--- src/rtl/phys_reg_free_list_if.sv ---
// Bus between the physical register free list, rename (allocation) and
// retire (release of old tags).
interface phys_reg_free_list_if #(
    parameter int NUM_PREG = 64,
    parameter int NUM_AREG = 32
);
    localparam int PREG_W = $clog2(NUM_PREG);
    localparam int CAP    = NUM_PREG - NUM_AREG;
    localparam int CNT_W  = $clog2(CAP) + 1;

    logic              alloc_req;
    logic [PREG_W-1:0] free_tag;
    logic              free_avail;
    logic              stall;
    logic [CNT_W-1:0]  free_count;
    logic              rel_en_1;
    logic [PREG_W-1:0] rel_tag_1;
    logic              rel_en_2;
    logic [PREG_W-1:0] rel_tag_2;
    logic              dbl_free_err;
    logic              overflow_err;

    // Rename/retire side: requests tags and returns old ones.
    modport master (
        output alloc_req, rel_en_1, rel_tag_1, rel_en_2, rel_tag_2,
        input  free_tag, free_avail, stall, free_count, dbl_free_err, overflow_err
    );

    // Free list side.
    modport slave (
        input  alloc_req, rel_en_1, rel_tag_1, rel_en_2, rel_tag_2,
        output free_tag, free_avail, stall, free_count, dbl_free_err, overflow_err
    );
endinterface

--- src/rtl/phys_reg_free_list.sv ---
// Circular pool of free physical register tags. One tag is handed to rename
// per cycle; up to two old tags come back from retire per cycle. A per-tag
// free bitmap rejects double releases so the pool never holds a tag twice.
module phys_reg_free_list #(
    parameter int NUM_PREG = 64,
    parameter int NUM_AREG = 32
) (
    input  logic                    clk,
    input  logic                    rstn,
    phys_reg_free_list_if.slave     bus
);
    localparam int PREG_W = $clog2(NUM_PREG);
    localparam int CAP    = NUM_PREG - NUM_AREG;
    localparam int PTR_W  = $clog2(CAP);
    localparam int CNT_W  = $clog2(CAP) + 1;
    localparam int ROOM_W = CNT_W + 1;

    logic [PREG_W-1:0]   entry [CAP];
    logic [PTR_W-1:0]    head, tail;
    logic [CNT_W-1:0]    count;
    logic [NUM_PREG-1:0] is_free;
    logic                dbl_q, ovf_q;

    logic                pop;
    logic [NUM_PREG-1:0] eff_free;
    logic                q1, q2, dbl1, dbl2, same_tag;
    logic [ROOM_W-1:0]   room;
    logic                acc1, acc2, ovf;
    logic [PTR_W-1:0]    wr2_ptr, tail_next;
    logic [CNT_W-1:0]    count_next;

    function automatic logic [PTR_W-1:0] ptr_inc(input logic [PTR_W-1:0] p);
        return (p == PTR_W'(CAP - 1)) ? '0 : p + 1'b1;
    endfunction

    assign bus.free_tag     = entry[head];
    assign bus.free_avail   = (count != '0);
    assign bus.stall        = (count == '0);
    assign bus.free_count   = count;
    assign bus.dbl_free_err = dbl_q;
    assign bus.overflow_err = ovf_q;

    // Qualify the two releases, apply the capacity limit and compute next pointers/count.
    always_comb begin
        // NOTE: every always_comb output gets a default first so no path infers a latch.
        eff_free = is_free;
        pop      = bus.alloc_req && (count != '0);
        // The tag handed out this cycle is no longer free, so releasing it is legal.
        if (pop) eff_free[entry[head]] = 1'b0;

        q1       = bus.rel_en_1 && (bus.rel_tag_1 != '0) && !eff_free[bus.rel_tag_1];
        dbl1     = bus.rel_en_1 && (bus.rel_tag_1 != '0) &&  eff_free[bus.rel_tag_1];
        same_tag = q1 && (bus.rel_tag_1 == bus.rel_tag_2);
        q2       = bus.rel_en_2 && (bus.rel_tag_2 != '0) && !eff_free[bus.rel_tag_2] && !same_tag;
        dbl2     = bus.rel_en_2 && (bus.rel_tag_2 != '0) && (eff_free[bus.rel_tag_2] || same_tag);

        // Free slots after this cycle's pop; slot 2 is the first to be dropped.
        room = ROOM_W'(CAP) - ROOM_W'(count) + ROOM_W'(pop);
        acc1 = q1 && (room != '0);
        acc2 = q2 && (room > ROOM_W'(acc1));
        ovf  = (q1 && !acc1) || (q2 && !acc2);

        wr2_ptr    = acc1 ? ptr_inc(tail) : tail;
        tail_next  = acc2 ? ptr_inc(wr2_ptr) : wr2_ptr;
        count_next = count - CNT_W'(pop) + CNT_W'(acc1) + CNT_W'(acc2);
    end

    // Pointers, occupancy and sticky error flags.
    always_ff @(posedge clk or negedge rstn) begin
        if (!rstn) begin
            head  <= '0;
            tail  <= '0;
            count <= CNT_W'(CAP);
            dbl_q <= 1'b0;
            ovf_q <= 1'b0;
        end else begin
            // NOTE: sequential state uses non-blocking assignments so every register samples pre-edge values.
            if (pop) head <= ptr_inc(head);
            tail  <= tail_next;
            count <= count_next;
            if (dbl1 || dbl2) dbl_q <= 1'b1;
            if (ovf)          ovf_q <= 1'b1;
        end
    end

    // Tag storage: accepted releases are written at the tail in slot order.
    always_ff @(posedge clk or negedge rstn) begin
        if (!rstn) begin
            // NOTE: this array is reset on purpose; the pool must start holding p(NUM_AREG)..p(NUM_PREG-1).
            for (int i = 0; i < CAP; i++) entry[i] <= PREG_W'(NUM_AREG + i);
        end else begin
            if (acc1) entry[tail]    <= bus.rel_tag_1;
            if (acc2) entry[wr2_ptr] <= bus.rel_tag_2;
        end
    end

    // Free bitmap: cleared on allocation, set on accepted release (release wins).
    always_ff @(posedge clk or negedge rstn) begin
        if (!rstn) begin
            for (int t = 0; t < NUM_PREG; t++) is_free[t] <= (t >= NUM_AREG);
        end else begin
            if (pop)  is_free[entry[head]]   <= 1'b0;
            if (acc1) is_free[bus.rel_tag_1] <= 1'b1;
            if (acc2) is_free[bus.rel_tag_2] <= 1'b1;
        end
    end
endmodule

--- src/flat_wrapper.sv ---
// flat-port wrapper written by rule: the top's interface ports become plain ports
module phys_reg_free_list_flat 
#(
    parameter int NUM_PREG = 64,
    parameter int NUM_AREG = 32
)
  (clk, rstn, bus_alloc_req, bus_rel_en_1, bus_rel_tag_1, bus_rel_en_2, bus_rel_tag_2, bus_free_tag, bus_free_avail, bus_stall, bus_free_count, bus_dbl_free_err, bus_overflow_err);
  phys_reg_free_list_if #(.NUM_PREG(NUM_PREG), .NUM_AREG(NUM_AREG)) bus_i ();
  input  logic clk;
  input  logic rstn;
  input wire logic [$bits(bus_i.alloc_req)-1:0] bus_alloc_req;
  input wire logic [$bits(bus_i.rel_en_1)-1:0] bus_rel_en_1;
  input wire logic [$bits(bus_i.rel_tag_1)-1:0] bus_rel_tag_1;
  input wire logic [$bits(bus_i.rel_en_2)-1:0] bus_rel_en_2;
  input wire logic [$bits(bus_i.rel_tag_2)-1:0] bus_rel_tag_2;
  output wire logic [$bits(bus_i.free_tag)-1:0] bus_free_tag;
  output wire logic [$bits(bus_i.free_avail)-1:0] bus_free_avail;
  output wire logic [$bits(bus_i.stall)-1:0] bus_stall;
  output wire logic [$bits(bus_i.free_count)-1:0] bus_free_count;
  output wire logic [$bits(bus_i.dbl_free_err)-1:0] bus_dbl_free_err;
  output wire logic [$bits(bus_i.overflow_err)-1:0] bus_overflow_err;
  assign bus_i.alloc_req = bus_alloc_req;
  assign bus_i.rel_en_1 = bus_rel_en_1;
  assign bus_i.rel_tag_1 = bus_rel_tag_1;
  assign bus_i.rel_en_2 = bus_rel_en_2;
  assign bus_i.rel_tag_2 = bus_rel_tag_2;
  assign bus_free_tag = bus_i.free_tag;
  assign bus_free_avail = bus_i.free_avail;
  assign bus_stall = bus_i.stall;
  assign bus_free_count = bus_i.free_count;
  assign bus_dbl_free_err = bus_i.dbl_free_err;
  assign bus_overflow_err = bus_i.overflow_err;
  phys_reg_free_list #(.NUM_PREG(NUM_PREG), .NUM_AREG(NUM_AREG)) u_core (.clk(clk), .rstn(rstn), .bus(bus_i));
endmodule
--- config.mk ---
export PLATFORM = ihp-sg13g2
export DESIGN_NAME = phys_reg_free_list_flat
export DESIGN_NICKNAME = d
export VERILOG_FILES = /design/src/rtl/phys_reg_free_list_if.sv /design/src/rtl/phys_reg_free_list.sv /design/src/flat_wrapper.sv
export SDC_FILE = /design/constraint.sdc
export NUM_CORES = 1
export LEC_CHECK = 0
export ABC_AREA = 1
export BUFFER_PORTS_ARGS = -buffer_cell sg13g2_buf_2
export CAP_MARGIN = 10
export CORE_MARGIN = 20
export CORE_UTILIZATION = 40
export CTS_CLUSTER_DIAMETER = 30
export DETAILED_ROUTE_END_ITERATION = 10
export GPL_ROUTABILITY_DRIVEN = 0
export REMOVE_ABC_BUFFERS = 1
export SLEW_MARGIN = 5
export SYNTH_ARGS = -nofsm -noshare
export SYNTH_HDL_FRONTEND = slang
export SYNTH_SLANG_ARGS = --single-unit
--- constraint.sdc ---
create_clock -name clk -period 6.55 [get_ports clk]
set_clock_uncertainty 0.2 [all_clocks]
set_input_delay 0 -clock clk [delete_from_list [all_inputs] [get_ports clk]]
set_output_delay 0 -clock clk [all_outputs]
set_load 0.02 [all_outputs]
==> results by group, run 1 <==
Logic synthesis
  • Post-synth top cells: nand2_1, dfrbpq_1, a21oi_1
  • Synth cell types: 34
  • Top post-synthesis cells by area: dfrbpq_1, nand2_1, a21oi_1, nand2_2, nor2_1
  • Count leader, synth: nand2_1
  • Mapped Cells: 2537
  • Register bit total from synthesis: approximately 270
  • Ys flop type: dfrbpq_1
  • Post-synthesis sequential area ratio: 0.396
  • Post-synth top area share: 0.396
  • Synth Warn #: 1
  • Yosys top cell by area: dfrbpq_1
  • Syn_area_per_cell: 13.4 sq um
  • Cell Area, Synth: approximately 34000 sq um

Floorplan
  • Total die area: ~110000 sq um
  • Tap Cells: 0
  • Initial Util: 0.406
  • Chip Width: 331 um
  • Boundary Pins: 33
  • Core area: 83600 sq um
  • Die Y: 331 um
  • FP Rows: 76

Global routing
  • Initial antenna violation count: 0
  • Vias in the first global route: 17872
  • GRT Residual Overflow: 0
  • First-pass GRT wire length: around 140 mm
  • Largest net degree at the start of global routing: 17
  • Gr usage total: 0.112

Routing
  • DRT iter0 DRCs: 1545
  • Via Count: about 19000
  • Wirelength per Cell: 35.0 um
  • Initial DRT Pass Iterations: 5
  • DR vias/cell: 6.87
  • Antenna Nets Post-Route: 0
  • # DRC: 0
  • Routed Wire Length: 94.6 mm

Setup path
  • Crit-path most repeated cell: nand2_1
  • Data required, critical path: 6.55 ns
  • CP Data Arrival Time: 5.48 ns
  • CP endpoint kind: flop
  • CP Launch Type: flop
  • CP max FO: 8
  • CP max stage delay: 0.51 ns
  • CP Class: reg2reg
  • Crit path max-delay cell type: nor3_2

Power
  • PwrDens: 246 nW/um^2
  • Max VDD drop: between 9 and 10 mV
  • P_leak: 3.09 uW

Timing
  • Slack of the critical path: roughly 1.1 ns
  • Worst Tran Pin Value: 1.00 ns
  • Crit path time final: 5.48 ns
  • RSZ-0062 raised after global routing: false
  • Max-slew violation count: 0
  • Hold Violations, Final: 0
  • Finish-stage setup viols: 0
  • Setup TNS: 0 ns
  • Max Clk Rate: 182 MHz
  • Max-fanout violation count: 1
  • Fin Hold WS: approximately 0.075 ns
  • Crit share post-route: 0.837
  • Max transition margin: 0.601

Finish
  • Nets: 2665
  • Register Area: 13400 sq um
  • Footprint of the multi-input gates: about 16000 sq um
  • Final std cells w/o fill: about 2700
  • Share of layout cells above drive strength 1: 0.171
  • ANT cells: 0
  • # fillers: 5002
  • Area growth, synth to finish: 12.5%

Clocking
  • Setup Buffers After CTS: 0
  • Clock Latency Late Sink: 0.33 ns
  • Clk buf depth: 3
  • Clock transition at path regs: 0.02 ns
  • CTS Sinks: 274
  • Clock root cell: buf_16
  • Cts repair resizes: 0
  • CTS HTree Levels: 4
  • TritonCTS clock tree: built
  • Clock buffer count from CTS: 96

Status
  • Failing checks: fanout limit
  • Status: finished with violations

Job
  • Maxcap violations: 0

Min path
  • HP Class: in2reg

Placed design
  • DP Cell Count: 2534
  • Hpwl dp: between 60 and 70 mm
  • IO buf count: 32
  • Pre-CTS setup slack: 1.31 ns
-- flip-flops by register name, summed over array words and instances, names as in the netlist --
name and flops:
u_core.tail 5, u_core.entry 192, u_core.bus.free_count 6, u_core.head 5, u_core.bus.dbl_free_err 1, u_core.is_free 64
u_core.bus.overflow_err 1
-- final cells by class --
cell class / instances / area share
multi-input cells: 1840 / 0.430
repair buffers: 252 / 0.0533
inverters: 184 / 0.0279
flip-flops and latches: 274 / 0.352
clock inverters: 38 / 0.00685
clock buffers: 116 / 0.130
-- routing by layer --
layer / part of all wire / track usage / routed length (um) / vias to the layer above
Metal5: 0.0073 / 0.000881 / 693 / -
Metal4: 0.095 / 0.0117 / 8950 / 63
Metal3: 0.46 / 0.186 / 43500 / 1070
Metal2: 0.44 / 0.256 / 41500 / 8791
Metal1: - / - / - / 8656
-- layout by cell type, fill, tap and decap left out, types with 32 or more instances in the layout --
master	instances
inv_1	192
nor2b_1	43
nand2b_1	50
nand2_1	504
a22oi_1	50
buf_1	204
buf_16	102
dfrbpq_1	274
nor2_2	64
nand3_1	196
buf_2	32
a221oi_1	35
a21oi_1	253
o21ai_1	79
nor3_1	45
nand2_2	172
nor2_1	250
-- critical path: cells and delay by family (launching register included) --
family	cells	cell delay (ns)
compound gates	2	0.28
flops	1	0.30
simple gates	25	3.31
buf+inv	6	1.24
-- report_power, final --
| group | switching [uW] | internal (uW) |
|---|---|---|
| combinational | 1740 | 825 |
| sequential | 288 | 3260 |
| clock | 841 | 2430 |
-- worst paths after layout --
kind / cells after the start / startpoint / slack [ns] / to
max in group asynchronous: 8 / rstn / 4.45 / u_core.entry[42]
min in group asynchronous: 3 / rstn / 0.35 / u_core.entry[110]
worst max register to register: 33 / u_core.head[1] / 1.07 / u_core.entry[0]
worst min-delay path: 5 / bus_rel_tag_1[5] / 0.08 / u_core.entry[35]
worst max-delay path: 33 / u_core.head[1] / 1.07 / u_core.entry[0]
worst min register to register: 2 / u_core.entry[83] / 0.09 / u_core.entry[83]
-- metrics by stage --
stage | power, uW | utilization | area [sq um]
after floorplan | 5090 | - | 30900
after global placement | 5980 | 0.391 | 32700
after detailed placement | 6020 | 0.391 | 32700
after CTS | 9310 | 0.456 | 38100
after global routing | 9730 | 0.456 | 38100
final | 9390 | 0.456 | 38100
-- cell families after synthesis --
logic type      synth area share
compound gates             0.132
xor+xnor                 0.00600
buf+inv                    0.120
flops                      0.396
simple gates               0.346
-- repair_timing --
item	4_1_cts	5_1_grt
hold endpoints to repair	48	0
endpoints found under the setup margin	0	0
hold buffers	16	0
(Power assumes the default switching activity.)
==> inputs of run 2 (changes only) <==
clock period = 5 ns   (was 6.55 ns; I/O delays follow)
==> run 2 against run 1 <==
  * The run still ends with fanout limit unresolved
  * Combinational power grew 35%
  * Sequential share of layout area decreased by 1.1 points
  * Sequential power grew 31%
  * Clock-buffer cell count increased by 13
  * Via count up 1.6%
  * Wire length is 0.12% higher
  * Non-clock buffer count grew 47
  * Global-route usage is essentially flat
  * Critical path type unchanged
  * Highest routed layer unchanged
==> results by group, run 2 (synthesized netlist as in run 1, its figures left out) <==
Floorplan
  • Chip Width: 331 um
  • Boundary Pins: 33
  • Core area: 83600 sq um
  • Die Y: between 300 and 400 um
  • Initial Util: 0.406
  • FP Rows: 76
  • Tap Cells: 0
  • Total die area: 110000 sq um

Finish
  • Largest Register: u_core.entry
  • Nets: 2718
  • Share of layout cells above drive strength 1: 0.186
  • ANT cells: 0
  • Max reg flops: 192
  • Final std cells w/o fill: about 2800
  • Commonest cells after routing, fill and taps aside: nand2_1, dfrbpq_1, a21oi_1, nor2_1, buf_1
  • Area growth, synth to finish: 16.2%
  • Most common cell after layout, fill and taps aside: nand2_1

Timing
  • Crit share post-route: 0.942
  • Max Clk Rate: between 200 and 250 MHz
  • Max-fanout violation count: 1
  • Max-slew violation count: 0
  • Crit path time final: about 4.7 ns
  • Finish-stage setup viols: 0
  • Hold Violations, Final: 0
  • Max transition margin: 0.683
  • Worst Tran Pin Value: 0.795 ns

Global routing
  • GRT Residual Overflow: 0
  • Gr usage total: 0.112
  • Grt Metal2 use: 0.260
  • Vias in the first global route: 18107
  • GR peak layer: Metal2
  • Largest net degree at the start of global routing: 17
  • Routing usage on Metal4: 0.00704
  • Metal3 Resource Use GR: 0.187
  • First-pass GRT wire length: 139 mm
  • Initial antenna violation count: 0

Power
  • Max VDD drop: between 15 and 20 mV
  • Internal power: 9040 uW
  • Net Sw Power: 3910 uW
  • PwrDens: 329 nW/um^2
  • P_leak: 3.04 uW
  • Sequential share of power: 0.358
  • Switching Fraction: 0.302
  • Clk pwr share: 0.374
  • Total Power: 12900 uW
  • Comb pwr share: 0.268

Routing
  • Via Count: 18878
  • # DRC: 0
  • Antenna Nets Post-Route: 0
  • WL Metal3: approximately 44 mm
  • Initial DRT Pass Iterations: 5
  • DR WL Metal4: approximately 8.3 mm
  • DR vias/cell: 6.81
  • DRT iter0 DRCs: 1487
  • Routed Wire Length: between 90 and 100 mm
  • Metal2 WL: 42.1 mm
  • Wirelength per Cell: 34.1 um

Placed design
  • IO buf count: 32
  • Hpwl dp: 70.3 mm
  • DP Cell Count: 2563

Setup path
  • CP max FO: 8
  • CP endpoint kind: flop
  • Crit path max-delay cell type: dlygate4sd3_1
  • CP max stage delay: 0.40 ns
  • CP Data Arrival Time: around 4.7 ns
  • CP Class: reg2reg
  • Data required, critical path: approximately 5 ns
  • CP Launch Type: flop

Status
  • Failing checks: fanout limit
  • Status: finished with violations

Clocking
  • Clock buffer count from CTS: 102
  • CTS HTree Levels: 4
  • TritonCTS clock tree: built
  • CTS Sinks: 274
  • Clock Latency Late Sink: ~0.36 ns
  • Clock transition at path regs: around 0.020 ns
  • Clk buf depth: 3
  • Clock root cell: buf_16

Job
  • Maxcap violations: 0

Min path
  • HP Class: in2reg
-- run 2: changes by cell type in the layout (fill, tap and decap cells not counted), moves of 3 or more --
cell / before / now
inv_4: 8 / 15
buf_16: 102 / 118
buf_2: 32 / 51
inv_1: 192 / 189
inv_2: 19 / 25
buf_1: 204 / 223
buf_4: 0 / 3
dlygate4sd3_1: 16 / 19
-- run 2: worst max-delay path, delay by kind of cell (launching register included) --
family / cells / cell delay [ns]
flip-flops: 1 / 0.27
AO/OA/AOI/OAI: 1 / 0.06
AND/OR/NAND/NOR: 27 / 2.47
buffers and inverters: 8 / 1.61
-- run 2: layout make-up --
class,instances,area [sq um]
fill,4945,44200
multi-input combinational,1840,16400
clock inverter,48,365
inverter,184,1060
timing repair buffer,299,2510
clock buffer,129,5610
sequential,274,13400
-- run 2: path summary, 6_finish.rpt --
kind | startpoint | to | slack (ns) | cells past startpoint
worst min register to register | u_core.entry[142] | u_core.entry[142] | 0.09 | 2
worst max register to register | u_core.head[1] | u_core.entry[84] | 0.29 | 36
min in group asynchronous | rstn | u_core.is_free[59] | 0.21 | 3
max in group asynchronous | rstn | u_core.entry[43] | 3.21 | 7
worst min-delay path | bus_rel_tag_1[2] | u_core.entry[74] | 0.06 | 4
worst max-delay path | u_core.head[1] | u_core.entry[84] | 0.29 | 36
-- run 2: power groups by stage --
stage,clock network (uW),registers [uW],logic [uW]
floorplan,0,4600,2060
global placement,0,4630,3260
detailed placement,0,4650,3300
CTS,4830,4640,3340
global route,4960,4700,3750
finish,4840,4640,3470
-- run 2: layer usage --
metal / part of all wire / vias to the layer above
Metal1: - / 8780
Metal4: 0.088 / 62
Metal2: 0.44 / 8924
Metal5: 0.0068 / -
Metal3: 0.46 / 1112
-- run 2: metrics by stage --
step | hold WS, ns | TNS (ns) | utilization | worst slack (ns) | instance area, sq um
after global placement | 0.0767 | 0 | 0.394 | 0.434 | 32900
after CTS | 0.00527 | 0 | 0.469 | 0.109 | 39200
after global routing | 0.0184 | -0.00663 | 0.471 | -0.00663 | 39400
final | 0.0600 | 0 | 0.471 | 0.288 | 39400
after detailed placement | 0.0844 | 0 | 0.394 | 0.409 | 32900
after floorplan | -0.103 | 0 | - | 0.289 | 30900
-- run 2: what timing repair did --
item                                    in CTS  in global routing
hold endpoints to repair                    68                  0
hold buffers                                19                  0
endpoints found under the setup margin       0                145
gates resized for setup                      0                 11
setup buffers                                0                 15
==> inputs of run 3 (changes only) <==
PLACE_DENSITY = 0.69   (was not set)
==> run 3 against run 2 <==
  * The flow still finishes with violations (fanout limit)
  * Critical path type unchanged
  * Flip-flop and latch count is the same
  * Sequential share of layout area up 0.70 points
  * Clock power decreased by 13%
  * Largest power group is now sequential cells
  * Highest routed layer unchanged
  * Clock-buffer cell count is 15 lower
  * Final cell count decreased by 0.72%
  * Combinational power about the same
  * First-iteration DRC count up 7.9%
  * Utilization is 0.96 points lower
  * Wire length is 1.4% lower
  * Fmax down 1.0%
  * Worst hold slack got worse by 0.0019 ns
  * Global-route usage is 0.18 points lower
==> results by group, run 3 (synthesized netlist as in run 1, its figures left out) <==
Power
  • PwrDens: roughly 320 nW/um^2
  • Clk pwr share: 0.342
  • Sequential share of power: 0.376
  • Max VDD drop: 16.2 mV
  • Net Sw Power: 3790 uW
  • Comb pwr share: 0.282
  • Switching Fraction: 0.307
  • Internal power: around 8500 uW
  • P_leak: 3.07 uW

Routing
  • Antenna Nets Post-Route: 0
  • Wirelength per Cell: 33.9 um
  • DR WL Metal4: 9.87 mm
  • # DRC: 0
  • Initial DRT Pass Iterations: 5
  • DRT iter0 DRCs: 1605
  • Metal2 WL: 40.2 mm
  • WL Metal3: 42.7 mm
  • Routed Wire Length: about 93 mm
  • DR vias/cell: 6.82
  • Via Count: 18795

Setup path
  • Crit-path most repeated cell: nand2_2
  • Crit path max-delay cell type: dfrbpq_1
  • CP max stage delay: 0.31 ns
  • CP endpoint kind: flop
  • Data required, critical path: approximately 5 ns
  • CP Launch Type: flop
  • CP Class: reg2reg
  • CP max FO: 8
  • CP Data Arrival Time: 4.75 ns

Floorplan
  • Chip Width: around 330 um
  • Die Y: 331 um
  • Total die area: ~110000 sq um
  • Tap Cells: 0
  • Initial Util: 0.406
  • Boundary Pins: 33
  • FP Rows: 76
  • Core area: approximately 84000 sq um

Global routing
  • Largest net degree at the start of global routing: 17
  • First-pass GRT wire length: 137 mm
  • GRT Residual Overflow: 0
  • Initial antenna violation count: 0
  • Vias in the first global route: 18085
  • Gr usage total: 0.110

Clocking
  • TritonCTS clock tree: built
  • Clock transition at path regs: 0.02 ns
  • Clock buffer count from CTS: 96
  • Clock Latency Late Sink: 0.32 ns
  • Clk buf depth: 3
  • Clock root cell: buf_16
  • CTS Sinks: 274
  • CTS HTree Levels: 4

Timing
  • RSZ-0062 raised after global routing: false
  • Max-fanout violation count: 1
  • Worst Tran Pin Value: 0.880 ns
  • Setup TNS: 0 ns
  • Max transition margin: 0.649
  • Crit share post-route: 0.952
  • Hold Violations, Final: 0
  • Max Clk Rate: 210 MHz
  • Finish-stage setup viols: 0
  • Crit path time final: 4.76 ns
  • Max-slew violation count: 0

Finish
  • Share of layout cells above drive strength 1: 0.178
  • Most common cell after layout, fill and taps aside: nand2_1
  • # fillers: 4990
  • Area growth, synth to finish: 13.8%
  • Nets: 2717
  • Post-Layout Inst Area: 38600 sq um
  • Max reg flops: between 150 and 200
  • ANT cells: 0
  • Commonest cells after routing, fill and taps aside: nand2_1, dfrbpq_1, a21oi_1, nor2_1, buf_1
  • Largest Register: u_core.entry

Placed design
  • Hpwl dp: ~70 mm
  • IO buf count: 32
  • Placed instance area: 32900 sq um

Min path
  • HP Class: in2reg

Status
  • Status: finished with violations
  • Failing checks: fanout limit

Job
  • Maxcap violations: 0
-- run 3: changes by cell type in the layout (fill, tap and decap cells not counted), sizes merged --
cell,change
buf,-8
dlygate4sd3,-2
inv,-10
-- run 3: area by class of cell --
type | count | area, sq um | area share
Sequential cell | 274 | 13400 | 0.348
Timing Repair Buffer | 304 | 2550 | 0.0660
Inverter | 184 | 1060 | 0.0276
Multi-Input combinational cell | 1840 | 16400 | 0.425
Clock inverter | 38 | 296 | 0.00767
Clock buffer | 114 | 4840 | 0.126
-- run 3: per-stage QoR --
step	hold WS (ns)	utilization	total power [uW]	setup WS [ns]	cells
2_1_floorplan	-0.103	-	6660	0.289	2298
3_3_place_gp	0.0805	0.394	7890	0.305	2564
3_5_place_dp	0.0810	0.394	7950	0.234	2564
4_1_cts	0.0337	0.459	12200	0.186	2733
5_1_grt	0.0703	0.462	12800	0.00475	2754
6_report	0.0580	0.462	12300	0.239	2754
-- run 3: final timing paths --
kind                       depth (start not counted)                  to  slack (ns)         startpoint
hold / removal                                     5   u_core.is_free[6]        0.06   bus_rel_tag_1[3]
setup / recovery                                  33    u_core.entry[75]        0.24     u_core.head[0]
max in group asynchronous                          7   u_core.entry[189]        3.07               rstn
setup reg to reg                                  33    u_core.entry[75]        0.24     u_core.head[0]
hold reg to reg                                    2   u_core.entry[167]        0.09  u_core.entry[167]
min in group asynchronous                          2  u_core.is_free[35]        0.24               rstn
-- run 3: power groups by stage --
stage / sequential, uW / combinational (uW) / clock, uW
after floorplan: 4600 / 2060 / 0
after global placement: 4640 / 3250 / 0
after detailed placement: 4650 / 3300 / 0
after CTS: 4640 / 3340 / 4220
after global routing: 4700 / 3750 / 4330
final: 4640 / 3480 / 4220
-- run 3: layer usage --
| metal | part of all wire | vias up | global-route usage |
|---|---|---|---|
| Metal1 | - | 8763 | - |
| Metal2 | 0.43 | 8781 | 0.250 |
| Metal3 | 0.46 | 1188 | 0.183 |
| Metal4 | 0.11 | 63 | 0.0138 |
| Metal5 | 0.0072 | - | 0.000377 |
-- run 3: critical path, delay by kind of cell (launching register included) --
family	cells	cell delay, ns
AOI/OAI and AO/OA	3	0.33
and+or+nand+nor	24	2.45
buffers and inverters	6	1.34
DFF	1	0.31
-- run 3: what timing repair did --
action | in CTS | in global routing
hold buffers | 17 | 0
setup buffers | 0 | 21
setup endpoints to repair | 0 | 198
hold endpoints to repair | 46 | 0
resized for setup | 0 | 5
